This run uses the IHP SG13G2 PDK with a modified .lib file. The gates' delay, capacitance and power values were changed, so the results differ from those of the original IHP SG13G2. The other PDK files (.lef, .gds, wire RC) are unchanged.

`config.mk`:
```
export PLATFORM = ihp-sg13g2
export DESIGN_NAME = apple1_text_feeder
export DESIGN_NICKNAME = d
export VERILOG_FILES = /design/src/rtl/apple1_pkg.sv /design/src/rtl/apple1_char_filter.sv /design/src/rtl/apple1_text_feeder.sv
export SDC_FILE = /design/constraint.sdc
export NUM_CORES = 1
export LEC_CHECK = 0
export ABC_AREA = 1
export ABC_CLOCK_PERIOD_IN_PS = 1730
export BUFFER_PORTS_ARGS = -buffer_cell sg13g2_buf_4
export CORE_MARGIN = 24
export CORE_UTILIZATION = 32
export CTS_CLUSTER_DIAMETER = 60
export DETAILED_ROUTE_END_ITERATION = 8
export GPL_ROUTABILITY_DRIVEN = 1
export HOLD_SLACK_MARGIN = 0.03
export LIB_FILES = /design/modified/sg13g2_stdcell_typ_1p20V_25C.lib
export PLACE_DENSITY_LB_ADDON = 0.15
export SLEW_MARGIN = 20
export SYNTH_ARGS = -nofsm -noshare
export SYNTH_HDL_FRONTEND = slang
export SYNTH_SLANG_ARGS = --single-unit
export TNS_END_PERCENT = 10
```
`constraint.sdc`:
```
create_clock -name clk25 -period 1.73 [get_ports clk25]
set_input_delay 0.4325 -clock clk25 [delete_from_list [all_inputs] [get_ports clk25]]
set_output_delay 0.4325 -clock clk25 [all_outputs]
set_load 0.1 [all_outputs]
```
`src/rtl/apple1_pkg.sv`:
```
// Shared constants and state encoding for the Apple-1 text-load replay path.
package apple1_pkg;

    localparam logic [7:0] ASCII_NUL = 8'h00;
    localparam logic [7:0] ASCII_LF  = 8'h0A;
    localparam logic [7:0] ASCII_CR  = 8'h0D;

    typedef enum logic [2:0] {
        S_IDLE,
        S_LOAD,
        S_FETCH,
        S_WAIT,
        S_FILTER,
        S_PRESENT,
        S_GAP,
        S_FINISH
    } feeder_state_t;

endpackage

```
`src/rtl/apple1_char_filter.sv`:
```
// Maps one text-buffer byte to an Apple-1 keystroke: uppercase, CR/LF folding,
// dropping of unprintables, and NUL as end of file.
module apple1_char_filter
    import apple1_pkg::*;
(
    input  logic [7:0] char_in,
    input  logic       prev_was_cr,
    output logic       emit,
    output logic [6:0] char_out,
    output logic       eof
);

    always_comb begin
        emit     = 1'b0;
        eof      = 1'b0;
        char_out = char_in[6:0];
        if (char_in == ASCII_NUL) begin
            eof = 1'b1;
        end else if (char_in == ASCII_CR) begin
            emit = 1'b1;
        end else if (char_in == ASCII_LF) begin
            // an LF directly after a CR belongs to the same line ending
            emit     = !prev_was_cr;
            char_out = ASCII_CR[6:0];
        end else if (char_in >= 8'h61 && char_in <= 8'h7A) begin
            emit     = 1'b1;
            char_out = char_in[6:0] - 7'h20;
        end else if ((char_in >= 8'h20 && char_in <= 8'h60) ||
                     (char_in >= 8'h7B && char_in <= 8'h7E)) begin
            emit = 1'b1;
        end
    end

endmodule

```
`src/rtl/apple1_text_feeder.sv`:
```
// Replays a downloaded text buffer into the Apple-1 keyboard port, one
// keystroke per CPU read, with idle gaps so the monitor/BASIC can keep up.
module apple1_text_feeder
    import apple1_pkg::*;
#(
    parameter int ADDR_W   = 13,
    parameter int CHAR_GAP = 25000,
    parameter int LINE_GAP = 2500000
) (
    input  logic              clk25,
    input  logic              rst_n,
    input  logic              dl_active,
    input  logic              dl_wr,
    input  logic [ADDR_W-1:0] dl_addr,
    output logic [ADDR_W-1:0] buf_addr,
    input  logic [7:0]        buf_data,
    output logic [6:0]        kbd_data,
    output logic              kbd_valid,
    input  logic              kbd_ack,
    output logic              busy,
    output logic              done
);

    localparam int GAP_W = $clog2(LINE_GAP + 1);

    feeder_state_t     state;
    logic [ADDR_W:0]   len;
    logic [ADDR_W:0]   ptr;
    logic [ADDR_W:0]   wr_end;
    logic [GAP_W-1:0]  gap_cnt;
    logic              dl_active_q;
    logic              dl_rise;
    logic              dl_fall;
    logic              prev_was_cr;
    logic              filt_emit;
    logic              filt_eof;
    logic [6:0]        filt_char;

    assign dl_rise = dl_active && !dl_active_q;
    assign dl_fall = !dl_active && dl_active_q;
    assign wr_end  = {1'b0, dl_addr} + (ADDR_W + 1)'(1);

    apple1_char_filter u_filter (
        .char_in     (buf_data),
        .prev_was_cr (prev_was_cr),
        .emit        (filt_emit),
        .char_out    (filt_char),
        .eof         (filt_eof)
    );

    always_ff @(posedge clk25 or negedge rst_n) begin
        if (!rst_n) dl_active_q <= 1'b0;
        else        dl_active_q <= dl_active;
    end

    // len tracks the highest written address + 1, so out-of-order writes still count
    always_ff @(posedge clk25 or negedge rst_n) begin
        if (!rst_n) begin
            len <= '0;
        end else if (dl_rise) begin
            len <= dl_wr ? wr_end : '0;
        end else if (dl_active && dl_wr && wr_end > len) begin
            len <= wr_end;
        end
    end

    always_ff @(posedge clk25 or negedge rst_n) begin
        if (!rst_n) begin
            state       <= S_IDLE;
            ptr         <= '0;
            gap_cnt     <= '0;
            buf_addr    <= '0;
            kbd_data    <= '0;
            kbd_valid   <= 1'b0;
            busy        <= 1'b0;
            done        <= 1'b0;
            prev_was_cr <= 1'b0;
        end else begin
            done <= 1'b0;
            if (dl_rise && state != S_IDLE) begin
                // a new download aborts the replay in progress
                kbd_valid <= 1'b0;
                busy      <= 1'b0;
                done      <= 1'b1;
                state     <= S_LOAD;
            end else begin
                case (state)
                    S_IDLE: if (dl_rise) state <= S_LOAD;
                    S_LOAD: begin
                        if (dl_fall) begin
                            if (len == '0) begin
                                state <= S_IDLE;
                            end else begin
                                ptr         <= '0;
                                prev_was_cr <= 1'b0;
                                busy        <= 1'b1;
                                state       <= S_FETCH;
                            end
                        end
                    end
                    S_FETCH: begin
                        if (ptr == len) begin
                            state <= S_FINISH;
                        end else begin
                            buf_addr <= ptr[ADDR_W-1:0];
                            state    <= S_WAIT;
                        end
                    end
                    S_WAIT: state <= S_FILTER;
                    S_FILTER: begin
                        ptr <= ptr + (ADDR_W + 1)'(1);
                        if (filt_eof) begin
                            state <= S_FINISH;
                        end else if (filt_emit) begin
                            kbd_data    <= filt_char;
                            kbd_valid   <= 1'b1;
                            prev_was_cr <= (filt_char == ASCII_CR[6:0]);
                            state       <= S_PRESENT;
                        end else begin
                            state <= S_FETCH;
                        end
                    end
                    S_PRESENT: begin
                        if (kbd_ack) begin
                            kbd_valid <= 1'b0;
                            gap_cnt   <= (kbd_data == ASCII_CR[6:0]) ? GAP_W'(LINE_GAP)
                                                                      : GAP_W'(CHAR_GAP);
                            state     <= S_GAP;
                        end
                    end
                    S_GAP: begin
                        if (gap_cnt == '0) state <= S_FETCH;
                        else               gap_cnt <= gap_cnt - GAP_W'(1);
                    end
                    S_FINISH: begin
                        busy  <= 1'b0;
                        done  <= 1'b1;
                        state <= S_IDLE;
                    end
                    default: state <= S_IDLE;
                endcase
            end
        end
    end

endmodule

```
`ihp-sg13g2_excerpts/config.mk`:
```
# Excerpt of ihp-sg13g2/config.mk
# The design's config.mk overrides what is set with ?=.
export DONT_USE_CELLS += \
sg13g2_lgcp_1 \
sg13g2_sighold \
sg13g2_slgcp_1 \
sg13g2_dfrbp_2
export CORE_MARGIN ?= 17.5
export PLACE_DENSITY ?= 0.65
export MIN_ROUTING_LAYER    ?= Metal2
export MAX_ROUTING_LAYER    ?= Metal5
```
`ihp-sg13g2_excerpts/tech.lef`:
```
# Excerpt of ihp-sg13g2/lef/sg13g2_tech.lef
LAYER Metal1
  TYPE ROUTING ;
  DIRECTION HORIZONTAL ;
  PITCH 0.42 ;
  WIDTH 0.16 ;
END Metal1
LAYER Metal2
  TYPE ROUTING ;
  DIRECTION VERTICAL ;
  PITCH 0.48 ;
  WIDTH 0.20 ;
END Metal2
LAYER Metal3
  TYPE ROUTING ;
  DIRECTION HORIZONTAL ;
  PITCH 0.42 ;
  WIDTH 0.20 ;
END Metal3
LAYER Metal4
  TYPE ROUTING ;
  DIRECTION VERTICAL ;
  PITCH 0.48 ;
  WIDTH 0.20 ;
END Metal4
LAYER Metal5
  TYPE ROUTING ;
  DIRECTION HORIZONTAL ;
  PITCH 0.42 ;
  WIDTH 0.20 ;
END Metal5
# Excerpt of ihp-sg13g2/lef/sg13g2_stdcell.lef
SITE CoreSite
  CLASS CORE ;
  SIZE 0.48 BY 3.78 ;
END CoreSite
```
`ihp-sg13g2_excerpts/setRC.tcl`:
```
# Excerpt of ihp-sg13g2/setRC.tcl
# Resistance in kohm and capacitance in pF, per um of wire. Final timing uses extracted values instead.
set_layer_rc -layer Metal2 -resistance 2.53519E-03 -capacitance 1.69121E-04
set_layer_rc -layer Metal3 -resistance 1.54329E-03 -capacitance 1.82832E-04
set_layer_rc -layer Metal4 -resistance 6.31424E-04 -capacitance 1.66454E-04
set_layer_rc -layer Metal5 -resistance 6.84051E-04 -capacitance 8.57431E-05
set_wire_rc -signal -resistance 2.07259E-03 -capacitance 1.73072E-04
set_wire_rc -clock -resistance 2.48603E-03 -capacitance 1.44812E-04
```
`ihp-sg13g2_excerpts/modified/cells.lib`:
```
/* modified .lib: these are not the original PDK's values */
/* An excerpt, not the whole library; the values are the modified ones that the flow read. Cells:
   for some kinds of gate, the type with the most total area after synthesis of run 1. Some cells of
   the worst setup path after synthesis of run 1 are included. Delay tables are given for some arcs
   of that path, cut to the rows and columns near its slews and loads. Where several tables fit an
   arc's edges, the slowest sets its delay; tables that set no delay on this path are left out. The
   other tables are samples, cut to their first index points. Other cells, attributes and tables are
   omitted. */
/* /design/modified/sg13g2_stdcell_typ_1p20V_25C.lib (modified) */
library (sg13g2_stdcell_typ_1p20V_25C) {
  delay_model : table_lookup;
  capacitive_load_unit (1,pf);
  leakage_power_unit : "1pW";
  time_unit : "1ns";
  voltage_unit : "1V";
  nom_voltage : 1.2;
  power_lut_template (POWER_7x7ds1) {
    variable_1 : input_transition_time;
    variable_2 : total_output_net_capacitance;
  }
  lu_table_template (TIMING_DELAY_7x7ds1) {
    variable_1 : input_net_transition;
    variable_2 : total_output_net_capacitance;
  }
  power_lut_template (passive_POWER_7x1ds1) {
    variable_1 : input_transition_time;
  }
  cell (sg13g2_a21oi_1) {
    area : 9.072;
    cell_leakage_power : 120.201;
    pin (Y) {
      direction : "output";
      function : "!((A1*A2)+B1)";
      max_capacitance : 0.3;
      timing () {
        related_pin : "A1";
        timing_sense : negative_unate;
        timing_type : combinational;
        cell_rise (TIMING_DELAY_7x7ds1) {
          index_1 ("0.0186, 0.0966");
          index_2 ("0.001, 0.0234, 0.039");
          values ( \
            "0.0342444, 0.130453, 0.196177", \
            "0.0530329, 0.154148, 0.220182" \
          );
        }
      }
    }
    pin (A1) {
      direction : "input";
      capacitance : 0.00286322;
      rise_capacitance : 0.00283662;
      fall_capacitance : 0.00288982;
    }
    pin (A2) {
      direction : "input";
      capacitance : 0.00289702;
      rise_capacitance : 0.00294103;
      fall_capacitance : 0.002853;
    }
    pin (B1) {
      direction : "input";
      capacitance : 0.00273438;
      rise_capacitance : 0.00280136;
      fall_capacitance : 0.0026674;
    }
  }
  cell (sg13g2_and2_1) {
    area : 9.072;
    cell_leakage_power : 166.508;
    pin (X) {
      direction : "output";
      function : "(A*B)";
      max_capacitance : 0.3;
      timing () {
        related_pin : "A";
        timing_sense : positive_unate;
        timing_type : combinational;
        cell_rise (TIMING_DELAY_7x7ds1) {
          index_1 ("0.0186, 0.0966");
          index_2 ("0.001, 0.0234");
          values ( \
            "0.0563529, 0.11482", \
            "0.0837141, 0.143008" \
          );
        }
      }
    }
    pin (A) {
      direction : "input";
      capacitance : 0.00277139;
      rise_capacitance : 0.00277336;
      fall_capacitance : 0.00276941;
    }
    pin (B) {
      direction : "input";
      capacitance : 0.00276437;
      rise_capacitance : 0.00282256;
      fall_capacitance : 0.00270619;
    }
  }
  cell (sg13g2_buf_1) {
    area : 7.2576;
    cell_leakage_power : 82.7377;
    pin (X) {
      direction : "output";
      function : "A";
      max_capacitance : 0.3;
      timing () {
        related_pin : "A";
        timing_sense : positive_unate;
        timing_type : combinational;
        cell_fall (TIMING_DELAY_7x7ds1) {
          index_1 ("0.0186, 0.0966");
          index_2 ("0.001, 0.0234");
          values ( \
            "0.032146, 0.0658135", \
            "0.0521436, 0.086703" \
          );
        }
      }
    }
    pin (A) {
      direction : "input";
      capacitance : 0.00235393;
      rise_capacitance : 0.00238444;
      fall_capacitance : 0.00232341;
    }
  }
  cell (sg13g2_dfrbpq_1) {
    area : 48.9888;
    cell_leakage_power : 321.625;
    pin (Q) {
      direction : "output";
      function : "IQ";
      max_capacitance : 0.3;
      timing () {
        related_pin : "CLK";
        timing_sense : non_unate;
        timing_type : rising_edge;
        cell_rise (TIMING_DELAY_7x7ds1) {
          index_1 ("0.0186, 0.0966");
          index_2 ("0.001, 0.0234, 0.039");
          values ( \
            "0.0875347, 0.124071, 0.148328", \
            "0.108574, 0.145433, 0.169755" \
          );
        }
      }
    }
    pin (CLK) {
      direction : "input";
      capacitance : 0.00229883;
      rise_capacitance : 0.00246456;
      fall_capacitance : 0.00210549;
      internal_power () {
        rise_power (passive_POWER_7x1ds1) {
          index_1 ("0.0186, 0.0966");
          values ( \
            "0.00950025, 0.00916803" \
          );
        }
      }
    }
    pin (D) {
      direction : "input";
      capacitance : 0.00117828;
      rise_capacitance : 0.00116991;
      fall_capacitance : 0.00118667;
    }
    pin (RESET_B) {
      direction : "input";
      capacitance : 0.00422193;
      rise_capacitance : 0.00423017;
      fall_capacitance : 0.00421506;
    }
    ff (IQ,IQN) {
      clear : "RESET_B'";
      clocked_on : "CLK";
      next_state : "D";
    }
  }
  cell (sg13g2_inv_1) {
    area : 5.4432;
    cell_leakage_power : 86.3144;
    pin (Y) {
      direction : "output";
      function : "!(A)";
      max_capacitance : 0.3;
      timing () {
        related_pin : "A";
        timing_sense : negative_unate;
        timing_type : combinational;
        cell_rise (TIMING_DELAY_7x7ds1) {
          index_1 ("0.0186, 0.0966");
          index_2 ("0.001, 0.0234");
          values ( \
            "0.0117219, 0.0483912", \
            "0.022705, 0.072606" \
          );
        }
      }
    }
    pin (A) {
      direction : "input";
      capacitance : 0.00301082;
      rise_capacitance : 0.00306516;
      fall_capacitance : 0.0029565;
    }
  }
  cell (sg13g2_mux2_1) {
    area : 18.144;
    cell_leakage_power : 187.218;
    pin (X) {
      direction : "output";
      function : "(!S*A0)+(S*A1)";
      max_capacitance : 0.3;
      timing () {
        related_pin : "A0";
        timing_sense : positive_unate;
        timing_type : combinational;
        cell_rise (TIMING_DELAY_7x7ds1) {
          index_1 ("0.0186, 0.0966");
          index_2 ("0.001, 0.0234");
          values ( \
            "0.0505456, 0.0957274", \
            "0.0732667, 0.118661" \
          );
        }
      }
    }
    pin (A0) {
      direction : "input";
      capacitance : 0.00219663;
      rise_capacitance : 0.00223018;
      fall_capacitance : 0.00216308;
    }
    pin (A1) {
      direction : "input";
      capacitance : 0.00227884;
      rise_capacitance : 0.00231225;
      fall_capacitance : 0.00224543;
    }
    pin (S) {
      direction : "input";
      capacitance : 0.00398974;
      rise_capacitance : 0.00402631;
      fall_capacitance : 0.00395318;
    }
  }
  cell (sg13g2_nand2_1) {
    area : 7.2576;
    cell_leakage_power : 68.2463;
    pin (Y) {
      direction : "output";
      function : "!(A*B)";
      max_capacitance : 0.3;
      internal_power () {
        related_pin : "B";
        rise_power (POWER_7x7ds1) {
          index_1 ("0.0186, 0.0966");
          index_2 ("0.001, 0.0234, 0.039");
          values ( \
            "0.00132352, 0.00142363, 0.00140688", \
            "0.00122002, 0.00133127, 0.00133479" \
          );
        }
      }
    }
    pin (A) {
      direction : "input";
      capacitance : 0.00271277;
      rise_capacitance : 0.00275198;
      fall_capacitance : 0.00267357;
    }
    pin (B) {
      direction : "input";
      capacitance : 0.00279943;
      rise_capacitance : 0.00291027;
      fall_capacitance : 0.00268859;
    }
  }
  cell (sg13g2_nand3_1) {
    area : 9.072;
    pin (Y) {
      direction : "output";
      function : "!(A*B*C)";
      max_capacitance : 0.3;
      timing () {
        related_pin : "A";
        timing_sense : negative_unate;
        timing_type : combinational;
        cell_fall (TIMING_DELAY_7x7ds1) {
          index_1 ("0.0186, 0.0966, 0.174");
          index_2 ("0.001, 0.0234");
          values ( \
            "0.0347044, 0.142392", \
            "0.0548423, 0.171494", \
            "0.0676502, 0.19934" \
          );
        }
      }
    }
    pin (A) {
      direction : "input";
      capacitance : 0.00270698;
      rise_capacitance : 0.0027408;
      fall_capacitance : 0.00267317;
    }
    pin (B) {
      direction : "input";
      capacitance : 0.00282892;
      rise_capacitance : 0.00292802;
      fall_capacitance : 0.00272983;
    }
    pin (C) {
      direction : "input";
      capacitance : 0.00280042;
      rise_capacitance : 0.00291423;
      fall_capacitance : 0.0026866;
    }
  }
  cell (sg13g2_nor2_1) {
    area : 7.2576;
    cell_leakage_power : 85.4112;
    pin (Y) {
      direction : "output";
      function : "!(A+B)";
      max_capacitance : 0.3;
    }
    pin (A) {
      direction : "input";
      capacitance : 0.00282783;
      rise_capacitance : 0.00280133;
      fall_capacitance : 0.00285434;
    }
    pin (B) {
      direction : "input";
      capacitance : 0.00271473;
      rise_capacitance : 0.00278328;
      fall_capacitance : 0.00264617;
    }
  }
  cell (sg13g2_nor2b_1) {
    area : 9.072;
    pin (Y) {
      direction : "output";
      function : "!(A+!B_N)";
      max_capacitance : 0.3;
      timing () {
        related_pin : "A";
        timing_sense : negative_unate;
        timing_type : combinational;
        cell_rise (TIMING_DELAY_7x7ds1) {
          index_1 ("0.0186, 0.0966, 0.174, 0.3294");
          index_2 ("0.001, 0.0234, 0.039");
          values ( \
            "0.0300237, 0.142875, 0.219518", \
            "0.049516, 0.172856, 0.249597", \
            "0.0600239, 0.201282, 0.279233", \
            "0.074356, 0.250741, 0.336629" \
          );
        }
      }
    }
    pin (A) {
      direction : "input";
      capacitance : 0.00271884;
      rise_capacitance : 0.00278756;
      fall_capacitance : 0.00265011;
    }
    pin (B_N) {
      direction : "input";
      capacitance : 0.00210731;
      rise_capacitance : 0.0021354;
      fall_capacitance : 0.00207924;
    }
  }
  cell (sg13g2_o21ai_1) {
    area : 9.072;
    cell_leakage_power : 108.91;
    pin (Y) {
      direction : "output";
      function : "!((A1+A2)*B1)";
      max_capacitance : 0.3;
      timing () {
        related_pin : "A2";
        timing_sense : negative_unate;
        timing_type : combinational;
        cell_rise (TIMING_DELAY_7x7ds1) {
          index_1 ("0.0186, 0.0966, 0.174");
          index_2 ("0.001, 0.0234, 0.039");
          values ( \
            "0.0415235, 0.153618, 0.229853", \
            "0.0624072, 0.178914, 0.255398", \
            "0.0770648, 0.203624, 0.280419" \
          );
        }
      }
      internal_power () {
        related_pin : "B1";
        rise_power (POWER_7x7ds1) {
          index_1 ("0.0186, 0.0966");
          index_2 ("0.001, 0.0234, 0.039");
          values ( \
            "0.00136365, 0.00177718, 0.00177104", \
            "0.00124016, 0.00158713, 0.0016185" \
          );
        }
      }
    }
    pin (A1) {
      direction : "input";
      capacitance : 0.00313554;
      rise_capacitance : 0.00322169;
      fall_capacitance : 0.0030494;
    }
    pin (A2) {
      direction : "input";
      capacitance : 0.00310676;
      rise_capacitance : 0.00328061;
      fall_capacitance : 0.0029329;
    }
    pin (B1) {
      direction : "input";
      capacitance : 0.00298496;
      rise_capacitance : 0.00306865;
      fall_capacitance : 0.00290127;
    }
  }
  cell (sg13g2_or2_1) {
    area : 9.072;
    cell_leakage_power : 95.3628;
    pin (X) {
      direction : "output";
      function : "(A+B)";
      max_capacitance : 0.3;
      timing () {
        related_pin : "A";
        timing_sense : positive_unate;
        timing_type : combinational;
        cell_rise (TIMING_DELAY_7x7ds1) {
          index_1 ("0.0186, 0.0966, 0.174");
          index_2 ("0.001, 0.0234, 0.039");
          values ( \
            "0.043966, 0.095426, 0.129304", \
            "0.0729537, 0.124822, 0.158741", \
            "0.0916477, 0.144194, 0.178081" \
          );
        }
      }
    }
    pin (A) {
      direction : "input";
      capacitance : 0.00204906;
      rise_capacitance : 0.00204122;
      fall_capacitance : 0.0020569;
    }
    pin (B) {
      direction : "input";
      capacitance : 0.00190661;
      rise_capacitance : 0.00194964;
      fall_capacitance : 0.00186357;
    }
  }
  cell (sg13g2_xnor2_1) {
    area : 14.5152;
    cell_leakage_power : 167.5;
    pin (Y) {
      direction : "output";
      function : "!(A^B)";
      max_capacitance : 0.3;
      timing () {
        related_pin : "B";
        timing_sense : positive_unate;
        timing_type : combinational;
        when : "A";
        cell_fall (TIMING_DELAY_7x7ds1) {
          index_1 ("0.0186, 0.0966, 0.174");
          index_2 ("0.001, 0.0234, 0.039");
          values ( \
            "0.0460415, 0.104442, 0.14516", \
            "0.0665331, 0.126477, 0.167336", \
            "0.0798387, 0.140524, 0.181368" \
          );
        }
      }
    }
    pin (A) {
      direction : "input";
      capacitance : 0.00573423;
      rise_capacitance : 0.00576808;
      fall_capacitance : 0.00570037;
    }
    pin (B) {
      direction : "input";
      capacitance : 0.00519008;
      rise_capacitance : 0.0052118;
      fall_capacitance : 0.00516835;
    }
  }
}
```
Results with the modified .lib:
# The excerpt's cells in the synthesized netlist of run 1
# synth_cells_by_type
cell_type	count	total_area_um2
dfrbpq_1	78	3821.1
nand2_1	131	950.7
o21ai_1	73	662.3
inv_1	95	517.1
nor2_1	62	450.0
nand3_1	35	317.5
xnor2_1	19	275.8
a21oi_1	30	272.2
nor2b_1	14	127.0
buf_1	12	87.1
mux2_1	4	72.6
and2_1	2	18.1
or2_1	1	9.1
other types (17)	80	957.8
total	636	8538.4

# Slew, load and delay along the worst setup path after synthesis of run 1
# Ideal clock, no wire load.
# synth_launch
path_kind	input to register
port_arrival_ns	0.4325
# synth_path_arcs
cell_type	pins	edge_in_out	input_transition_ns	load_cap_pF	cell_delay_ns	t_out_ns
nand2_1	B to Y	rise to fall	0.0000	0.0078	0.0448	0.4772
nor2b_1	A to Y	fall to rise	0.0422	0.0027	0.0449	0.5221
nand4_1	A to Y	rise to fall	0.0393	0.0078	0.0941	0.6163
nor2b_1	A to Y	fall to rise	0.0980	0.0134	0.1183	0.7346
nand3_1	A to Y	rise to fall	0.1160	0.0023	0.0652	0.7998
buf_1	A to X	fall to fall	0.0485	0.0159	0.0624	0.8622
xnor2_1	B to Y	fall to fall	0.0356	0.0082	0.0694	0.9316
a21oi_1	A1 to Y	fall to rise	0.0440	0.0029	0.0488	0.9803
nand3_1	B to Y	rise to fall	0.0401	0.0058	0.0710	1.0513
o21ai_1	A2 to Y	fall to rise	0.0609	0.0028	0.0618	1.1131
nand2_1	A to Y	rise to fall	0.0498	0.0027	0.0370	1.1501
nand2_1	A to Y	fall to rise	0.0268	0.0028	0.0238	1.1739
nand2_1	A to Y	rise to fall	0.0187	0.0027	0.0294	1.2033
nand2_1	A to Y	fall to rise	0.0234	0.0028	0.0230	1.2263
nand2_1	A to Y	rise to fall	0.0221	0.0157	0.0738	1.3001
nand2_1	A to Y	fall to rise	0.0786	0.0134	0.0660	1.3661
buf_1	A to X	rise to rise	0.0578	0.0275	0.0878	1.4538
nand2_1	A to Y	rise to fall	0.0735	0.0027	0.0428	1.4966
nand2_1	A to Y	fall to rise	0.0303	0.0012	0.0208	1.5175
# synth_path_end
t_arrival_ns	1.5175
t_required_ns	1.6654
path_slack_ns	0.1480

Results with the modified .lib:
==> results of run 1 <==
per-layer routing:
layer | up-vias | GRT usage, % | wire length (µm)
Metal1 | 2317 | - | -
Metal2 | 1969 | 11.9 | 8650
Metal3 | 55 | 9.48 | 8210
Metal4 | 0 | 0 | 241
Metal5 | - | 0 | 0
power by group through the flow:
stage,Combinational (mW),Clock (mW),Sequential (mW)
detailed placement,1.89,0,2.81
CTS,1.90,1.91,2.81
floorplan,0.789,0,3.32
global route,2.08,1.98,2.84
finish,1.88,1.88,2.80
global placement,1.88,0,2.81
through the flow:
step,cell area [µm²],hold WS (ns)
after floorplan,8540,0.155
after global placement,9370,0.163
after detailed placement,9370,0.164
after CTS,10100,0.167
after global routing,10100,0.171
final,10100,0.165
cell usage after synthesis:
cell type	n
nand2_2	6
o21ai_1	73
xnor2_1	19
nor4_1	6
nand2_1	131
inv_8	1
buf_2	1
or2_1	1
nor2b_1	14
a221oi_1	5
buf_8	3
buf_1	12
a22oi_1	5
a21o_1	4
nand3_1	35
a21oi_1	30
dfrbpq_1	78
nand2b_1	5
and2_1	2
nand3b_1	2
buf_16	1
xor2_1	2
inv_1	95
nor2_1	62
nor3_1	20
mux2_1	4
and3_1	1
nor2_2	1
nand4_1	14
nor3_2	3
worst max-delay path: cells and delay by family, from the launching register on:
kind	cells	cell delay, ns
buffers and inverters	3	0.19
AO/OA/AOI/OAI	1	0.03
flip-flops	1	0.11
AND/OR/NAND/NOR	12	1.18
state kept, by name (all words and copies together), names as in the netlist:
name         count
buf_addr        13
state            3
prev_was_cr      1
kbd_valid        1
kbd_data         7
dl_active_q      1
len             14
busy             1
gap_cnt         22
ptr             14
done             1
area by class of cell:
type	instances	area, µm²	share of cell area (%)
clock buffers	19	764	7.53
multi-input cells	445	3970	39.1
inverters	96	535	5.28
repair buffers	92	1060	10.4
flip-flops and latches	78	3820	37.7
timing repair:
item | in CTS | in global routing
setup buffers | 0 | 1
endpoints found under the setup margin | 0 | 5
endpoints found under the hold margin | 0 | 0
gates resized for setup | 0 | 0
kinds of logic after synthesis:
logic type	Yosys count	synth area share, %
multiplexers	4	0.850
AND/OR/NAND/NOR	303	29.0
flip-flops	78	44.8
XOR/XNOR	21	3.57
buffers and inverters	113	8.75
AO/OA/AOI/OAI	117	13.0
placed cells by master, fill, tap and decap left out:
cell,count
and2_1,2
nor2_2,1
dfrbpq_1,78
nand2_2,6
o21ai_1,73
nand4_1,14
nor3_2,3
nor4_1,6
a22oi_1,5
nand2_1,131
buf_8,3
nand3b_1,2
nand3_1,35
xnor2_1,19
xor2_1,2
nand2b_1,5
nor2b_1,14
nor2_1,62
buf_2,4
buf_4,48
buf_1,40
inv_1,95
a21oi_1,30
nor3_1,20
or2_1,1
buf_16,16
a221oi_1,5
mux2_1,4
and3_1,1
a21o_1,4
inv_8,1
final timing paths:
path / from / endpoint
min in group asynchronous: rst_n / gap_cnt[18]
hold / removal: buf_addr[0] / buf_addr[0]
max in group asynchronous: rst_n / ptr[9]
hold reg to reg: buf_addr[0] / buf_addr[0]
setup / recovery: gap_cnt[0] / gap_cnt[0]
setup reg to reg: gap_cnt[0] / gap_cnt[0]
==> impl_metrics.ini, run 1 <==
[place]
gp_congestion = 0.496
placed_cells = 710
port_buffers = 48
place_ws_ns = -0.0138
dp_hpwl_mm = 13.9

[detailed_routing]
drtAntennaViolNets = 0
drc = 0
wl_per_cell_um = 23.4
drtIter0Drc = 190
firstDrtPassIters = 4
routed_wirelength_mm = 17.1
vias_per_cell = 5.95
vias = 4341

[clocking]
h-tree-depth = 4
cts_tree = done
postCtsHoldBufs = 0
clock-root-buffer = buf_8
cts.sinks = 78
clockBufferDepth = 2
clock_latency_ns = 0.17
cts_made_buffers = 17
path_clk_slew_ns = 0.01

[sta]
period_share_pct = 90.7
fin_crit_ns = 1.57
hold_violations = 0
finalWorstSetupSlack_ns = 0.162
fmax_mhz = 638
rsz0062_at_grt = false
fin_tns_setup_ns = 0
max_slew_margin_pct = 91.6
setup_viol = 0
worst_slew_pin_slew_ns = 0.211
finClkSkew_ns = 0.00562
finalMaxSlewViolations = 0
drv_fanout = 1

[die]
start_util_pct = 33.0
die_width_um = 211
io-pin-count = 49
dieHeight_um = 211
core_area_um2 = 25900
taps = 0
dieArea_um2 = 44700
row_count = 42

[grt]
antenna_found_initial = 0
grt_pass1_vias = 4562
grt_pass1_wl_mm = 27.9
grt_overflow = 0
grt_max_degree = 17
grt_use_total_pct = 5.29

[power_and_ir_drop]
p_seq_share_pct = 42.7
power.net_switching_mw = 2.12
ir_drop_v = 0.00697
powerDensity_nw_per_um2 = 646
totalPowerFinal_mw = 6.56
p_clk_share_pct = 28.6
p_int_mw = 4.44
leakage_nw = 808
combPwrFrac_pct = 28.7
netSwitchingFraction_pct = 32.3

[final_layout]
insertedDiodeCount = 0
final_cells = 730
drive_gt1_share_pct = 11.2
areaGrowthSynthToFinish_pct = 18.8
final_util_pct = 39.2
layout.nets = 756
fillCellCount = 1690

[setup_path]
crit_fanout = 8
cpPeakStageDelay_ns = 0.17
end_kind = flop
cp.required_ns = 1.83
ff2ff_setup_slack_ns = 0.16
worstPathCellList = nor3_2 > nand3_1 > nor3_2 > nand4_1 > nor3_2 > nand4_1 > nor2_2 > nand4_1 > nand2_2 > nand2_2 > nand2_2 > buf_8 > buf_8 > buf_1 > nand2_1 > o21ai_1
startpoint_type = flop
r2r_cells = 16
arrival_ns = 1.67
cpMaxStageDelayCell = nand4_1
crit_type = flop to flop

[hold_path]
holdCritPathClass = flop to flop
hold_depth = 2

[synth]
synthCells = 636
ys_types = 30
synth_nets = 662
synth_warnings = 1
synth_seq_cells = 78
synth_top_area_cell = dfrbpq_1
yosysTopAreaCellShare_pct = 44.8
synth_area_leaders = dfrbpq_1 (45%), nand2_1 (11%), o21ai_1 (7.8%)
avgSynthCellArea_um2 = 13.4
yosysSeqAreaShare_pct = 44.8
synthesis.area_um2 = 8540

[outcome]
status = complete, but fails checks
violations = fanout limit

[job]
maxCapViolations = 0
No activity file was read; power rests on OpenSTA's default activity.
==> run 2, diff against run 1 <==
--- a/config.mk
+++ b/config.mk
@@ -9,5 +9,5 @@
 export ABC_CLOCK_PERIOD_IN_PS = 1730
 export BUFFER_PORTS_ARGS = -buffer_cell sg13g2_buf_4
-export CORE_MARGIN = 24
+export CORE_MARGIN = 22
 export CORE_UTILIZATION = 32
 export CTS_CLUSTER_DIAMETER = 60
==> constraint.sdc (replaced) <==
create_clock -name clk25 -period 1.73 [get_ports clk25]
set_input_delay 0.173 -clock clk25 [delete_from_list [all_inputs] [get_ports clk25]]
set_output_delay 0.173 -clock clk25 [all_outputs]
set_load 0.1 [all_outputs]
Results with the modified .lib:
==> run 2 against run 1 <==
The run still ends with fanout limit unresolved. Largest power group unchanged. Critical path type is now input pin to flop. Highest routed layer unchanged. Worst setup slack better by 0.13 ns. Total power down 0.54%. Non-clock buffer count down 8. First-iteration DRC count down 25%. Register-to-register slack better by 0.15 ns.
==> impl_metrics.ini, run 2 (same netlist as run 1, synthesis figures left out) <==
[power_and_ir_drop]
power.net_switching_mw = 2.09
combPwrFrac_pct = 28.5
ir_drop_v = 0.00949
p_seq_share_pct = 42.8
p_int_mw = 4.43
powerDensity_nw_per_um2 = 647
p_clk_share_pct = 28.7
leakage_nw = 841
netSwitchingFraction_pct = 32.1

[setup_path]
end_kind = flop
reg2reg_from = gap_cnt[0]
crit_top_cell = nand2_1
arrival_ns = 1.55
worstPathCellList = buf_4 > nand2_1 > nor2b_1 > nand4_1 > nor2b_1 > nand3_1 > nand2_1 > nor2_1 > a21oi_1 > nand3_1 > o21ai_1 > nand2_1 > nand2_1 > nand2_1 > nand2_1 > nand2_1 > nand2_1 > buf_1 > nand2_1 > nand2_1
cpMaxStageDelayCell = nand3_1
cp.required_ns = 1.84
cp_num_buf_inv = 2
startpoint_type = input pin
r2r-end = gap_cnt[5]
ff2ff_setup_slack_ns = 0.31
crit_family = simple AND/OR/NAND/NOR gates
r2r_cells = 15
crit_fanout = 8
cpPeakStageDelay_ns = 0.16
crit_type = input pin to flop

[place]
placed_cell_area_um2 = 9320
port_buffers = 48
placed_cells = 703
gp_congestion = 0.500
dp_hpwl_mm = 13.6

[sta]
rsz0062_at_grt = false
hold_violations = 0
period_share_pct = 83.2
setup_viol = 0
fmax_mhz = 695
drv_fanout = 1
worst_slew_pin_slew_ns = 0.310
fin_tns_setup_ns = 0
finClkSkew_ns = 0.0112
finalMaxSlewViolations = 0
max_slew_margin_pct = 87.6
fin_crit_ns = 1.44

[hold_path]
hp-start = dl_active
holdCritPathClass = input pin to flop
hold_depth = 1
holdPathEnd = dl_active_q

[clocking]
h-tree-depth = 4
postCtsHoldBufs = 0
cts_made_buffers = 17
clock-root-buffer = buf_8
cts_tree = done
clockBufferDepth = 2
clock_latency_ns = 0.18
cts.sinks = 78
path_clk_slew_ns = 0.01
ctsResizeCount = 0
post_cts.repair.setup_buffers = 0

[final_layout]
fin_area_um2 = 10100
final_cell_mix = nand2_1 (131), inv_1 (95), dfrbpq_1 (78), o21ai_1 (73), nor2_1 (62)
insertedDiodeCount = 0
areaGrowthSynthToFinish_pct = 18.1
multi_input_area_um2 = 3970
final_cells = 722
layout.nets = 748
drive_gt1_share_pct = 11.1
fillCellCount = 1732
layout_commonest_cell = nand2_1
top_register = gap_cnt
largest_register_ff_count = 22
top_regs = gap_cnt: 22 flops, len: 14 flops, ptr: 14 flops
seqCellArea_um2 = 3820

[die]
io-pin-count = 49
die_width_um = 207
core_area_um2 = 26500
dieArea_um2 = 43000
row_count = 43
dieHeight_um = 207
start_util_pct = 32.2
taps = 0

[detailed_routing]
firstDrtPassIters = 4
vias = 4208
drc = 0
routed_wirelength_mm = 16.6
routedLengthmetal2_mm = 8.52
vias_per_cell = 5.83
drtIter0Drc = 143
route.metal3.wl_mm = 7.96
drtAntennaViolNets = 0
metal4_length_um = 126
wl_per_cell_um = 23.0

[grt]
antenna_found_initial = 0
grt_overflow = 0
grt_pass1_wl_mm = 26.9
grt_pass1_vias = 4408
grt_max_degree = 17
grt_use_total_pct = 5.40

[job]
maxCapViolations = 0

[outcome]
violations = fanout limit
status = complete, but fails checks
-- run 2: changes by cell type in the layout (fill, tap and decap cells not counted), sizes merged --
| cell | previous run | this run |
|---|---|---|
| buf | 111 | 103 |
-- run 2: final cells by class --
cell class              count  share of cell area, %
clock buffers              19                   7.57
inverters                  96                   5.31
repair buffers             84                   9.86
flip-flops and latches     78                   37.9
multi-input cells         445                   39.4
-- run 2: metal layers --
layer	global-route usage [%]	up-vias	part of all wire (%)
Metal3	9.34	29	48
Metal2	12.6	1877	51
Metal4	0	0	0.76
Metal1	-	2302	-
Metal5	0	-	0
-- run 2: worst max-delay path by stage --
| stage | startpoint | endpoint | slack [ns] | cells past startpoint |
|---|---|---|---|---|
| floorplan | gap_cnt[0] | gap_cnt[8] | 0.40 | 15 |
| global placement | dl_addr[0] | len[0] | 0.19 | 20 |
| detailed placement | dl_addr[0] | len[9] | 0.11 | 20 |
| CTS | dl_addr[0] | len[0] | 0.29 | 20 |
| global route | gap_cnt[0] | gap_cnt[5] | 0.13 | 15 |
| finish | dl_addr[0] | len[9] | 0.29 | 20 |
-- run 2: power by group through the flow --
stage                     logic (mW)  clock network [mW]  registers, mW
after floorplan                0.789                   0           3.32
after global placement          1.86                   0           2.81
after detailed placement        1.88                   0           2.81
after CTS                       1.89                1.90           2.80
after global routing            2.06                1.97           2.84
final                           1.86                1.87           2.79
-- run 2: stage by stage --
step	total power [mW]	worst slack, ns	hold WS (ns)	util [%]
5_1_grt	6.87	0.126	0.0599	38.0
3_3_place_gp	4.68	0.188	0.163	35.1
3_5_place_dp	4.69	0.112	0.165	35.1
2_1_floorplan	4.11	0.403	0.155	-
4_1_cts	6.59	0.291	0.0504	38.0
6_report	6.52	0.291	0.0642	38.0
==> run 3, diff against run 2 <==
Settings changed: ABC_AREA 1 to 0, ABC_CLOCK_PERIOD_IN_PS 1730 to 1400.
Clock period 1.73 ns to 1.4 ns, I/O delays scaled along.
Results with the modified .lib:
==> run 3 against run 2 <==
The run still ends with fanout limit unresolved. Non-clock buffer count increased by 22. Worst setup slack got worse by 0.19 ns. Cell count decreased by 1.4%. Global-route usage increased by 0.35 points. Via count increased by 12%. Critical path type is now flop to flop.
==> impl_metrics.ini, run 3 <==
[setup_path]
arrival_ns = 1.40
worstPathCellList = or4_1 > or4_1 > nor3_2 > nand3b_1 > a22oi_1 > nand3b_1 > nor2_1 > and2_1 > a21o_1
cpPeakStageDelay_ns = 0.22
cp-startpoint = gap_cnt[0]
crit_type = flop to flop
crit_family = simple AND/OR/NAND/NOR gates
startpoint_type = flop
cp_num_buf_inv = 0
reg2reg_from = gap_cnt[0]
cp.required_ns = 1.50
end_kind = flop
crit_fanout = 8
ff2ff_setup_slack_ns = 0.1
cpMaxStageDelayCell = or4_1

[clocking]
clockBufferDepth = 2
h-tree-depth = 4
clock_latency_ns = 0.17
path_clk_slew_ns = 0.01
post_cts.repair.setup_buffers = 0
cts_tree = done
cts_made_buffers = 17
clock-root-buffer = buf_8
cts.sinks = 78

[grt]
grt_max_degree = 17
grt_pass1_wl_mm = 30.6
grt_overflow = 0
grt_pass1_vias = 4742
grt_use_total_pct = 5.74
antenna_found_initial = 0

[power_and_ir_drop]
totalPowerFinal_mw = 8.58
powerDensity_nw_per_um2 = 797
ir_drop_v = 0.0262
leakage_nw = 906
p_seq_share_pct = 43.0
p_clk_share_pct = 27.2
netSwitchingFraction_pct = 32.8
power.net_switching_mw = 2.81
p_int_mw = 5.77
combPwrFrac_pct = 29.8

[sta]
period_share_pct = 93.0
fmax_mhz = 768
finClkSkew_ns = 0.00502
fin_crit_ns = 1.30
rsz0062_at_grt = false
worst_slew_pin_slew_ns = 0.264
drv_fanout = 1
fin_tns_setup_ns = 0
setup_viol = 0
finalMaxSlewViolations = 0
hold_violations = 0
max_slew_margin_pct = 89.5

[detailed_routing]
routed_wirelength_mm = 19.5
wl_per_cell_um = 27.4
vias = 4730
drtAntennaViolNets = 0
drtIter0Drc = 233
firstDrtPassIters = 4
drc = 0
vias_per_cell = 6.64

[synth]
yosysMostFrequentCell = o21ai_1
ys_types = 30
synth_warnings = 1
yosys-top-cells-count = o21ai_1 (99), dfrbpq_1 (78), nand2_1 (51)
synth_top_area_cell = dfrbpq_1
synthesis.area_um2 = 9310
yosysSeqAreaShare_pct = 41.0
avgSynthCellArea_um2 = 14.6
synth_seq_cells = 78
yosysTopAreaCellShare_pct = 41.0
synth_nets = 665
synthCells = 639
synth_area_leaders = dfrbpq_1 (41%), o21ai_1 (9.6%), xnor2_1 (4.2%)
synthFlopType = dfrbpq_1

[place]
port_buffers = 48
gp_congestion = 0.508
placed_cell_area_um2 = 9980
dp_hpwl_mm = 15.4
placed_cells = 692

[final_layout]
top_register = gap_cnt
largest_register_ff_count = 22
fillCellCount = 1808
fin_area_um2 = 10800
top_regs = gap_cnt: 22 flops, len: 14 flops, ptr: 14 flops
insertedDiodeCount = 0
final_cells = 712
drive_gt1_share_pct = 10.3
layout.nets = 738
areaGrowthSynthToFinish_pct = 15.5
layout_commonest_cell = o21ai_1
final_cell_mix = o21ai_1 (99), dfrbpq_1 (78), buf_1 (56), nand2_1 (51), buf_4 (50)

[die]
dieHeight_um = 215
die_width_um = 215
io-pin-count = 49
row_count = 44
core_area_um2 = 28300
taps = 0
dieArea_um2 = 46100
start_util_pct = 32.9

[hold_path]
holdCritPathClass = input pin to asynchronous set/reset pin

[outcome]
status = complete, but fails checks
violations = fanout limit

[job]
maxCapViolations = 0
[run 3: cell types whose count changed after synthesis, sizes merged, moves of 10 or more]
cell | previous run | this run
a21o | 4 | 14
and2 | 2 | 15
buf | 17 | 52
inv | 96 | 28
mux2 | 4 | 21
nand2 | 137 | 51
nand2b | 5 | 16
nor2 | 63 | 43
nor4 | 6 | 17
o21ai | 73 | 99
or2 | 1 | 15
[run 3: final timing paths]
check,to,depth (start not counted)
worst max register to register,gap_cnt[2],9
max in group asynchronous,gap_cnt[5],4
worst max-delay path,gap_cnt[2],9
min in group clk25,len[0],2
worst min-delay path,ptr[9],1
worst min register to register,gap_cnt[14],2
[run 3: final cells by class]
cell class	instances	area, µm²	area share (%)
Clock buffer	19	764	7.10
Inverter	28	152	1.42
Multi-Input combinational cell	481	4880	45.4
Sequential cell	78	3820	35.5
Timing Repair Buffer	106	1140	10.6
[run 3: repair_timing]
item | CTS | global route
gates resized for setup | 0 | 0
hold endpoints to repair | 0 | 1
endpoints found under the setup margin | 0 | 3
hold buffers | 0 | 1
[run 3: through the flow]
stage                     setup slack, ns  utilization [%]  hold WS, ns
after floorplan                     0.250                -        0.150
final                              0.0986             38.0       0.0867
after CTS                          0.0890             37.9       0.0315
after global routing               0.0109             38.0       0.0702
after detailed placement           0.0564             35.2        0.161
after global placement             0.0824             35.2        0.160
[run 3: power by group through the flow]
stage	Clock (mW)	Combinational (mW)	Sequential, mW
floorplan	0	1.48	4.02
global placement	0	2.52	3.71
detailed placement	0	2.55	3.71
CTS	2.37	2.56	3.70
global route	2.46	2.80	3.77
finish	2.34	2.56	3.69
[run 3: cells by family (layout without fill, tap and decap cells)]
family | after synthesis | count (layout) | share of synthesized area [%]
DFF | 78 | 78 | 41.0
AOI/OAI and AO/OA | 169 | 169 | 17.6
and+or+nand+nor | 257 | 257 | 25.4
xor gates and xnor gates | 34 | 34 | 5.30
buffers and inverters | 80 | 153 | 6.57
muxes | 21 | 21 | 4.09
[run 3: per-layer routing]
layer	wire length [µm]	share of wire [%]	global-route usage (%)
Metal5	0	0	0
Metal3	9080	46	9.34
Metal4	384	2.0	0
Metal2	10100	52	14.2
